--- config.mk ---
export PLATFORM = ihp-sg13g2
export DESIGN_NAME = npc_unit
export DESIGN_NICKNAME = d
export VERILOG_FILES = /design/src/rtl/npc_unit.sv
export SDC_FILE = /design/constraint.sdc
export NUM_CORES = 1
export LEC_CHECK = 0
export CAP_MARGIN = 20
export CORE_MARGIN = 22
export CORE_UTILIZATION = 45
export CTS_BUF_LIST = sg13g2_buf_4 sg13g2_buf_8
export DETAILED_ROUTE_END_ITERATION = 12
export DONT_BUFFER_PORTS = 1
export HOLD_SLACK_MARGIN = 0.03
export SLEW_MARGIN = 10
export SYNTH_ARGS = -nofsm -noshare
export SYNTH_HDL_FRONTEND = slang
export SYNTH_SLANG_ARGS = --single-unit
--- constraint.sdc ---
create_clock -name clk -period 3 [get_ports clk]
set_input_delay 0.15 -clock clk [delete_from_list [all_inputs] [get_ports clk]]
set_output_delay 0.15 -clock clk [all_outputs]
set_load 0.1 [all_outputs]
--- src/rtl/npc_unit.sv ---
// Next-PC unit: fetch/decode PC registers, branch/jump redirect with one delay slot.
// Optional branch-likely delay-slot annulment is enabled by defining NPC_BRANCH_LIKELY_EN.
module npc_unit #(
    parameter logic [31:0] RESET_PC = 32'h0000_3000
) (
    input  logic        clk,
    input  logic        reset,
    input  logic        stall,
    input  logic [2:0]  ctrl_op,
    input  logic        branch,
    input  logic [15:0] imm16_d,
    input  logic [25:0] index26_d,
    input  logic [31:0] rs_val_d,
    output logic [31:0] pc_f,
    output logic [31:0] pc_d,
    output logic [31:0] link_d,
    output logic        bd_d,
    output logic        flush_fd,
    output logic        align_err
);

    localparam logic [2:0] OP_NONE   = 3'd0;
    localparam logic [2:0] OP_BRANCH = 3'd1;
    localparam logic [2:0] OP_JUMP   = 3'd2;
    localparam logic [2:0] OP_JR     = 3'd3;
    localparam logic [2:0] OP_LIKELY = 3'd4;

    logic [31:0] seq_pc;
    logic [31:0] branch_target;
    logic [31:0] next_pc;
    logic        is_xfer;
    logic        taken;
    logic        likely_kill;
    logic        misaligned;

    assign seq_pc        = pc_f + 32'd4;
    assign branch_target = pc_d + 32'd4 + {{14{imm16_d[15]}}, imm16_d, 2'b00};
    assign link_d        = pc_d + 32'd8;

    // Codes 5-7 fall outside this set and so decode as "no transfer".
    assign is_xfer    = (ctrl_op == OP_BRANCH) || (ctrl_op == OP_JUMP) ||
                        (ctrl_op == OP_JR)     || (ctrl_op == OP_LIKELY);
    assign taken      = ((ctrl_op == OP_BRANCH) || (ctrl_op == OP_LIKELY)) && branch;
    assign misaligned = (ctrl_op == OP_JR) && (rs_val_d[1:0] != 2'b00);

`ifdef NPC_BRANCH_LIKELY_EN
    // A not-taken branch-likely annuls the delay slot already fetched into F.
    assign likely_kill = (ctrl_op == OP_LIKELY) && !branch;
`else
    assign likely_kill = 1'b0;
`endif

    assign flush_fd = likely_kill && !stall && !reset;

    always_comb begin
        next_pc = seq_pc;
        case (ctrl_op)
            OP_JUMP: next_pc = {pc_d[31:28], index26_d, 2'b00};
            OP_JR:   next_pc = {rs_val_d[31:2], 2'b00};
            default: if (taken) next_pc = branch_target;
        endcase
    end

    // NOTE: all state uses non-blocking assignments so every register samples
    // pre-edge values; blocking here would let pc_d see the freshly updated pc_f.
    always_ff @(posedge clk) begin
        if (reset) begin
            pc_f      <= RESET_PC;
            pc_d      <= 32'h0;
            bd_d      <= 1'b0;
            align_err <= 1'b0;
        end else if (stall) begin
            align_err <= 1'b0;
        end else begin
            pc_f      <= next_pc;
            pc_d      <= pc_f;
            bd_d      <= is_xfer && !likely_kill;
            align_err <= misaligned;
        end
    end

endmodule

-- Word level (Yosys, flattened, before mapping)
Cells that the tools add are included.
- input bits: 81
- logic and storage cells: 22
- bits in registers: 66
- multiplexer cells: 2
- $add $sub $neg: 4
- eq/ne operators: 4
- reductions and logical operators: 8
- operators by type and width (operator ; number):
    32-bit by 3-bit adder with 32-bit output (second input constant) ; 2
    32-bit case mux with 2 select lines ; 1
    32-bit adder ; 1
    32-bit by 4-bit adder with 32-bit output (second input constant) ; 1
    32-bit 2-to-1 mux ; 1
    3-bit by 2-bit == test with 1-bit output (second input constant) ; 2
    1-bit logical OR ; 4
    3-bit by 1-bit == test with 1-bit output (second input constant) ; 1
    3-bit == test (second input constant) ; 1
    1-bit logical AND ; 2
    2-bit nonzero test ; 1
    2-bit OR reduction ; 1

-- Depth between registers and ports, before layout
Gate-level depths: netlist of run 1.
- depth in word-level cells: 5
- depth in mapped cells: 12
- mapped depth without buffers: 9

-- Worst setup path before layout of run 1
Ideal clock, no wire load.
- path type: flip-flop to output port
- from: reg pc_d[6]
- to: out link_d[29]
- buffers on the path: 3
- data arrival time: 2.613 ns
- data required time: 2.850 ns
- slack: 0.237 ns
- stages on the path, launching flop included: 13
- path through: dfrbpq_1 -> buf_8 -> nand4_1 -> nor3_2 -> and4_1 -> buf_4 -> and4_2 -> nand2_2 -> nor3_2 -> nand3_1 -> buf_4 -> nor3_2 -> xor2_1
- cells in the longest elaborated chain, start to end: 1
- RTL lines (what ; line ; text):
    start, declared ; 15 ; output logic [31:0] pc_d,
    start signal, assigned ; 76 ; pc_d <= pc_f;
    32-bit by 4-bit adder with 32-bit output ; 38 ; assign link_d = pc_d + 32'd8;
    end, declared ; 16 ; output logic [31:0] link_d,
No other way between the ends.

-- Worst setup path after layout of run 1
- from: reg pc_d[5]
- to: out link_d[31]
The elaborated chain is that of the path after synthesis.

==> flow_summary.json, run 1 <==
{
  "skew_ps": 2.79,
  "syn_to_final_growth_pct": 5.50,
  "syn_area_per_cell_um2": 12.7,
  "ir_drop_uv": 6690,
  "cp.arrival_ps": 2570,
  "synth-seq-area-share_pct": 25.5,
  "clockPowerShare_pct": 28.1,
  "numCtsBuffers": 17,
  "fin_crit_sh_pct": 90.6,
  "vias_per_cell": 6.48,
  "diodes": 0,
  "max_cap_violations": 0,
  "drtIter0Drc": 456,
  "place_ws_ps": 478,
  "start_util_pct": 45.6,
  "cts-root-buf": "buf_8",
  "drt-wirelength-per-cell_um": 30.9,
  "reg2regPathDepth": 11,
  "power_density_mw_per_mm2": 193,
  "grt_pass1_vias": 6816,
  "cp.required_ps": 2850,
  "seqCellArea_mm2": 0.00323,
  "min_path_type": "in2reg",
  "drt_pass1_iterations": 5,
  "tns_ps": 0,
  "p_seq_share_pct": 51.3,
  "grt_pass1_wl_um": 49700,
  "post-route-util_pct": 48.1,
  "syn_area_mm2": 0.0127,
  "drc_errors": 0,
  "switching_share_pct": 29.3,
  "max_slew_margin_pct": 65.0,
  "finalWirelength_um": 33900,
  "hold_violations": 0,
  "timing.hold.ws_ps": 31.9,
  "fmax_ghz": 0.368,
  "start_kind": "register",
  "yosysWarnings": 1,
  "fillers": 1763,
  "port_buffers": 0,
  "antenna_found_initial": 0,
  "clk_latency_ps": 230,
  "vias": 7111,
  "dpl.hpwl_um": 26200,
  "violations": "fanout limit",
  "die_w_um": 212,
  "rsz0062_at_grt": "false",
  "clk_path_buf_depth": 2,
  "worstPathMaxFanout": 6,
  "worstHoldPathCells": 1,
  "grt_max_degree": 84,
  "gp_congestion": 0.571,
  "synth_cell_types": 35,
  "drive_gt1_share_pct": 4.10,
  "crit_type": "reg2out",
  "share_comb_of_total_power_pct": 20.6,
  "die_h_um": 212,
  "worst_pin_slew_ps": 877,
  "synthCells": 999,
  "clk_pin_slew_ps": 30,
  "finalMaxSlewViolations": 0,
  "ios": 180,
  "final.min_clock_period_ps": 2720,
  "clock-sinks": 66,
  "antenna_left": 0,
  "multi_input_area_mm2": 0.00801,
  "fanout_violations": 1,
  "setup_viol": 0,
  "synth-seq-cells": 66,
  "num_tap_cells": 0,
  "nNetsFinal": 1167,
  "fp.coreArea_mm2": 0.0279,
  "cts_tree": "built",
  "cts_resized": 0,
  "num_rows": 44,
  "crit_path_end_kind": "primary output",
  "power.internal_mw": 1.83,
  "p_switching_mw": 0.757,
  "die_area_mm2": 0.0449,
  "grt.total_usage_pct": 9.87,
  "htree_levels": 4,
  "outcome": "finished, violations left",
  "setup_ws_ps": 281,
  "p_leak_nw": 945,
  "overflow": 0
}
==> cells by family (layout without fill, tap and decap cells) <==
| family | Yosys count | count (layout) | synth area share, % |
|---|---|---|---|
| xor gates and xnor gates | 94 | 94 | 10.7 |
| buffers and inverters | 142 | 176 | 11.3 |
| AOI/OAI and AO/OA | 235 | 235 | 18.5 |
| and+or+nand+nor | 431 | 431 | 29.7 |
| DFF | 66 | 66 | 25.5 |
| muxes | 29 | 29 | 4.14 |
| other | 2 | 67 | 0.114 |
==> per-layer routing <==
metal   vias up  GRT usage (%)  wire length, µm
Metal5        -              0                5
Metal2     3320           24.7            17300
Metal4        2         0.0695             1290
Metal3      205           15.7            15300
Metal1     3584              -                -
==> cell usage after synthesis (all sizes together) <==
| master | instances | area share [%] |
|---|---|---|
| a21oi | 91 | 6.5 |
| nand3 | 40 | 2.9 |
| nand3b | 14 | 1.4 |
| xnor2 | 65 | 7.4 |
| nor4 | 20 | 1.7 |
| nor2b | 6 | 0.43 |
| buf | 112 | 10 |
| o21ai | 83 | 5.9 |
| or4 | 3 | 0.34 |
| nand4 | 12 | 1.0 |
| tielo | 1 | 0.057 |
| a22oi | 24 | 2.1 |
| or2 | 15 | 1.1 |
| a221oi | 23 | 2.6 |
| a21o | 14 | 1.4 |
| dfrbpq | 66 | 25 |
| nand2 | 137 | 7.9 |
| and3 | 9 | 0.90 |
| mux2 | 29 | 4.1 |
| nor2 | 84 | 4.8 |
| nand2b | 22 | 1.6 |
| xor2 | 29 | 3.3 |
| tiehi | 1 | 0.057 |
| inv | 30 | 1.3 |
| and4 | 6 | 0.70 |
| or3 | 6 | 0.61 |
| and2 | 25 | 1.8 |
| nor3 | 32 | 2.6 |
==> placed cells by master (no fill, tap or decap), types with 15 or more instances in the layout <==
| cell | synthesis | routed |
|---|---|---|
| nand2_1 | 135 | 135 |
| xor2_1 | 29 | 29 |
| a221oi_1 | 23 | 23 |
| and2_1 | 25 | 25 |
| xnor2_1 | 65 | 65 |
| inv_1 | 30 | 44 |
| nor4_1 | 20 | 20 |
| o21ai_1 | 83 | 83 |
| buf_8 | 24 | 24 |
| nor2_1 | 84 | 84 |
| a22oi_1 | 24 | 24 |
| dfrbpq_1 | 66 | 66 |
| tiehi | 1 | 66 |
| buf_1 | 73 | 93 |
| mux2_1 | 29 | 29 |
| nand2b_1 | 22 | 22 |
| nor3_1 | 27 | 27 |
| or2_1 | 15 | 15 |
| nand3_1 | 40 | 40 |
| a21oi_1 | 91 | 91 |
==> worst max-delay path: stages, from the launching register on <==
cell	delay, ps
dfrbpq_1	200
nand4_1	260
nor3_2	200
and4_1	270
and4_2	250
nand2_2	90
nor3_2	190
nand3_1	380
nor3_2	160
xor2_1	170
buf_8	160
==> through the flow <==
stage	total power, mW	std cells	cell area (µm²)
after floorplan	1.79	1064	13200
after global placement	1.85	1056	12800
after detailed placement	1.85	1056	12800
after CTS	2.59	1088	13300
after global routing	2.68	1098	13400
final	2.58	1098	13400
==> timing repair <==
item | in CTS | in global routing
endpoints found under the hold margin | 45 | 2
setup buffers | 0 | 0
hold buffers | 1 | 2
==> worst paths after layout <==
path	startpoint	slack, ps	end
max	pc_d[5]$_SDFFE_PP0N_	280	link_d[31]
min reg2reg	pc_d[13]$_SDFFE_PP0N_	310	pc_d[13]$_SDFFE_PP0N_
max reg2reg	pc_d[4]$_SDFFE_PP0N_	580	pc_f[30]$_SDFFE_PP0N_
min	stall	30	pc_f[28]$_SDFFE_PP0N_
==> final cells by class <==
cell class                      instances  area share [%]
Inverter                               30            1.22
Tie cell                               67            3.63
Clock buffer                           17            2.99
Multi-Input combinational cell        789            59.8
Clock inverter                         14           0.569
Timing Repair Buffer                  115            7.65
Sequential cell                        66            24.1
==> flip-flops by register name, indices dropped and copies added, names as in the netlist <==
name	cells
pc_d	32
pc_f	32
align_err	1
bd_d	1
==> power groups by stage <==
stage	logic, mW	registers (mW)	clock network [mW]
2_1_floorplan	0.384	1.41	0
3_3_place_gp	0.510	1.34	0
3_5_place_dp	0.513	1.34	0
4_1_cts	0.524	1.33	0.735
5_1_grt	0.573	1.33	0.773
6_report	0.532	1.33	0.727
No activity file was read; power rests on OpenSTA's default activity.
==> run 2: changes to the inputs <==
- CORE_UTILIZATION: 45 -> 60
- CTS_BUF_LIST: sg13g2_buf_4 sg13g2_buf_8 -> default
- PLACE_DENSITY: default -> 0.77
==> flow_summary.json, run 2 (synthesis results as in run 1) <==
{
  "outcome": "finished, violations left",
  "violations": "fanout limit",
  "vias": 7301,
  "fillers": 1117,
  "die_area_mm2": 0.0359,
  "holdCritStartpoint": "stall",
  "cp.required_ps": 2850,
  "fp.coreArea_mm2": 0.0208,
  "nNetsFinal": 1176,
  "finalWirelength_um": 33000,
  "crit_path_end_kind": "primary output",
  "num_rows": 38,
  "grt_pass1_wl_um": 49100,
  "rsz0062_at_grt": "false",
  "final.min_clock_period_ps": 2690,
  "fmax_ghz": 0.371,
  "numCtsBuffers": 17,
  "crit_type": "reg2out",
  "path_cells": "nand4_1 -> nor3_2 -> and4_1 -> and4_2 -> nand2_2 -> nor3_2 -> nand3_1 -> buf_4 -> nor3_2 -> xor2_1 -> buf_8",
  "diodes": 0,
  "ios": 180,
  "most-common-layout-cells": "135 x nand2_1, 93 x buf_1, 91 x a21oi_1",
  "clk_pin_slew_ps": 30,
  "drtIter0Drc": 418,
  "syn_to_final_growth_pct": 9.00,
  "clk_path_buf_depth": 2,
  "worstPathMaxFanout": 8,
  "port_buffers": 0,
  "cts-root-buf": "buf_8",
  "num_tap_cells": 0,
  "start_util_pct": 61.0,
  "drt_pass1_iterations": 5,
  "clock-sinks": 66,
  "drt-wirelength-per-cell_um": 29.8,
  "crit_family": "simple AND/OR/NAND/NOR gates",
  "drc_errors": 0,
  "start_kind": "register",
  "final_common_cell": "nand2_1",
  "skew_ps": 3.91,
  "grt_pass1_vias": 6966,
  "p_leak_nw": 500,
  "ir_drop_uv": 14900,
  "reg2reg_from": "pc_d[4]$_SDFFE_PP0N_",
  "clk_latency_ps": 290,
  "setup_ws_ps": 307,
  "placed_area_mm2": 0.0127,
  "setup_viol": 0,
  "cts_tree": "built",
  "vias_per_cell": 6.60,
  "min_path_type": "in2reg",
  "htree_levels": 4,
  "tns_ps": 0,
  "max_stage_delay_ps": 290,
  "worst_pin_slew_ps": 877,
  "fanout_violations": 1,
  "gp_congestion": 0.580,
  "antenna_left": 0,
  "hold_violations": 0,
  "reg.largest.list": "pc_d: 32 flops, pc_f: 32 flops",
  "path_common_cell": "nor3_2",
  "die_w_um": 189,
  "die_h_um": 189,
  "power_density_mw_per_mm2": 219,
  "antenna_found_initial": 0,
  "max_slew_margin_pct": 65.0,
  "grt_max_degree": 48,
  "max_cap_violations": 0,
  "critPathLaunch": "pc_d[3]$_SDFFE_PP0N_",
  "crit_buf_inv": 2,
  "dpl.hpwl_um": 24400,
  "finalMaxSlewViolations": 0,
  "drive_gt1_share_pct": 4.25,
  "cts_resized": 0,
  "fin_crit_sh_pct": 89.8,
  "place_ws_ps": 467,
  "cp.arrival_ps": 2540,
  "cp_slowest_cell": "nand4_1",
  "overflow": 0,
  "grt.total_usage_pct": 11.9,
  "finalInstanceArea_mm2": 0.0138
}
## run 2: final timing paths
check | endpoint | slack [ps] | depth (start not counted)
setup reg to reg | pc_f[29]$_SDFFE_PP0N_ | 560 | 10
hold / removal | pc_f[8]$_SDFFE_PP0N_ | 20 | 2
hold reg to reg | pc_d[25]$_SDFFE_PP0N_ | 350 | 2
setup / recovery | link_d[31] | 310 | 11
## run 2: cell type report
| type | count | area [µm²] | area share (%) |
|---|---|---|---|
| timing repair buffer | 124 | 1120 | 8.10 |
| sequential | 66 | 3230 | 23.4 |
| clock buffer | 17 | 749 | 5.41 |
| inverter | 30 | 163 | 1.18 |
| clock inverter | 14 | 76.2 | 0.551 |
| tie | 67 | 486 | 3.51 |
| multi-input combinational | 789 | 8010 | 57.9 |
## run 2: what timing repair did
item                                   CTS  global route
setup buffers                            0             2
hold buffers                            10             0
endpoints found under the hold margin   52             0
setup endpoints to repair                0             6
## run 2: metal layers
layer | GRT usage [%] | part of all wire (%) | vias up | wire [µm]
Metal5 | 0.117 | 0.31 | - | 102
Metal2 | 29.5 | 48 | 3375 | 15800
Metal4 | 0.337 | 6.1 | 10 | 2020
Metal3 | 19.0 | 46 | 310 | 15100
Metal1 | - | - | 3606 | -
## run 2: stage by stage
stage / hold slack (ps) / util, % / std cells / total power, mW
finish: 22.0 / 66.5 / 1107 / 3.03
global placement: 228 / 61.1 / 1049 / 1.84
global route: 35.7 / 66.5 / 1107 / 3.13
CTS: 36.4 / 65.8 / 1090 / 3.03
detailed placement: 232 / 61.1 / 1049 / 1.84
floorplan: 286 / - / 1064 / 1.79
## run 2: power by group
| group | total, mW | internal (mW) | switching (mW) |
|---|---|---|---|
| Combinational | 0.535 | 0.164 | 0.371 |
| Clock | 1.16 | 0.811 | 0.347 |
| Sequential | 1.33 | 1.24 | 0.0937 |
| Total | 3.03 | 2.22 | 0.812 |
==> run 3: changes to the inputs <==
- PLACE_DENSITY: 0.77 -> default
- PLACE_DENSITY_LB_ADDON: default -> 0.12
==> flow_summary.json, run 3 (synthesis results as in run 1) <==
{
  "share_comb_of_total_power_pct": 18.0,
  "power_density_mw_per_mm2": 219,
  "fin_crit_sh_pct": 88.1,
  "syn_to_final_growth_pct": 9.22,
  "reg2reg_slack_ps": 610,
  "power.internal_mw": 2.22,
  "reg2reg_from": "pc_d[4]$_SDFFE_PP0N_",
  "antenna_left": 0,
  "fp.coreArea_mm2": 0.0208,
  "port_buffers": 0,
  "crit_path_end_kind": "primary output",
  "min_path_type": "in2reg",
  "clk_latency_ps": 300,
  "num_tap_cells": 0,
  "most-common-layout-cells": "135 x nand2_1, 97 x buf_1, 91 x a21oi_1",
  "crit_family": "simple AND/OR/NAND/NOR gates",
  "drive_gt1_share_pct": 4.05,
  "vias_per_cell": 6.53,
  "diodes": 0,
  "max_stage_delay_ps": 290,
  "rsz0062_at_grt": "false",
  "hold-path-endpoint": "pc_f[7]$_SDFFE_PP0N_",
  "vias": 7245,
  "tns_ps": 0,
  "fmax_ghz": 0.378,
  "finalMaxSlewViolations": 0,
  "path_common_cell": "nor3_2",
  "dpl.cell_count": 1052,
  "reg.largest.list": "pc_d: 32 flops, pc_f: 32 flops",
  "cts_resized": 0,
  "numCtsBuffers": 17,
  "die_h_um": 189,
  "path_cells": "nand4_1 -> nor3_2 -> and4_1 -> and4_2 -> nand2_2 -> nor3_2 -> nand3_1 -> buf_4 -> nor3_2 -> xor2_1 -> buf_8",
  "clk_path_buf_depth": 2,
  "drt-wirelength-per-cell_um": 30.1,
  "cts_tree": "built",
  "cts-root-buf": "buf_8",
  "outcome": "finished, violations left",
  "cp.arrival_ps": 2490,
  "htree_levels": 4,
  "clockPowerShare_pct": 38.4,
  "grt_max_degree": 50,
  "clock-sinks": 66,
  "worstHoldPathCells": 2,
  "die_w_um": 189,
  "gp_congestion": 0.582,
  "cp.required_ps": 2850,
  "skew_ps": 5.33,
  "overflow": 0,
  "reg2regPathDepth": 10,
  "final_common_cell": "nand2_1",
  "holdCritStartpoint": "stall",
  "post-route-util_pct": 66.6,
  "worstPathMaxFanout": 6,
  "max_cap_violations": 0,
  "drtIter0Drc": 547,
  "num_rows": 38,
  "p_switching_mw": 0.823,
  "final.min_clock_period_ps": 2640,
  "stdcell_count": 1110,
  "setup_viol": 0,
  "worst_pin_slew_ps": 875,
  "grt.total_usage_pct": 12.2,
  "fanout_violations": 1,
  "clk_pin_slew_ps": 30,
  "drc_errors": 0,
  "grt_pass1_wl_um": 49800,
  "violations": "fanout limit",
  "drt_pass1_iterations": 4,
  "p_seq_share_pct": 43.6,
  "ios": 180,
  "dpl.hpwl_um": 24800,
  "p_leak_nw": 497,
  "start_kind": "register",
  "cp_slowest_cell": "nand4_1",
  "crit_type": "reg2out",
  "critPathLaunch": "pc_d[5]$_SDFFE_PP0N_",
  "crit_buf_inv": 2,
  "switching_share_pct": 27.1,
  "max_slew_margin_pct": 65.1,
  "nNetsFinal": 1179,
  "grt_pass1_vias": 6953,
  "hold_violations": 0,
  "start_util_pct": 61.0,
  "ir_drop_uv": 6420,
  "antenna_found_initial": 0,
  "die_area_mm2": 0.0359,
  "finalWirelength_um": 33400,
  "r2r_end": "pc_f[29]$_SDFFE_PP0N_"
}
[run 3: worst max path at each step]
stage | cells past startpoint | slack, ps | to
3_5_place_dp | 10 | 490 | link_d[31]
4_1_cts | 10 | 150 | link_d[31]
6_report | 11 | 360 | link_d[31]
3_3_place_gp | 10 | 580 | link_d[31]
2_1_floorplan | 12 | 240 | link_d[29]
5_1_grt | 11 | 120 | link_d[31]
[run 3: power groups by stage]
stage                     Combinational, mW  Sequential, mW  Clock [mW]
after floorplan                       0.384            1.41           0
after global placement                0.507            1.33           0
after detailed placement              0.510            1.34           0
after CTS                             0.538            1.33        1.18
after global routing                  0.590            1.33        1.22
final                                 0.548            1.32        1.17
[run 3: layer usage]
metal	part of all wire (%)	vias to the layer above	routed length, µm	global-route usage [%]
Metal5	0.21	-	70	0
Metal1	-	3601	-	-
Metal3	45	251	15100	19.7
Metal4	5.1	9	1710	0.0624
Metal2	49	3384	16500	30.3
[run 3: layout make-up]
type | instances | area, µm²
clock buffer | 17 | 749
clock inverter | 14 | 76.2
fill | 1123 | 6950
inverter | 30 | 163
multi-input combinational | 789 | 8010
sequential | 66 | 3230
tie | 67 | 486
timing repair buffer | 127 | 1150
[run 3: repair_timing]
item / in CTS / in global routing
hold buffers: 11 / 0
hold endpoints to repair: 51 / 0
setup endpoints to repair: 0 / 4
setup buffers: 0 / 1
[run 3: stage by stage]
stage / hold slack [ps] / total power, mW / setup slack (ps) / cell area (µm²)
2_1_floorplan: 286 / 1.79 / 237 / 13200
3_3_place_gp: 230 / 1.84 / 578 / 12700
3_5_place_dp: 229 / 1.85 / 490 / 12700
4_1_cts: 35.0 / 3.04 / 153 / 13700
5_1_grt: 37.4 / 3.14 / 118 / 13900
6_report: 13.7 / 3.04 / 356 / 13900
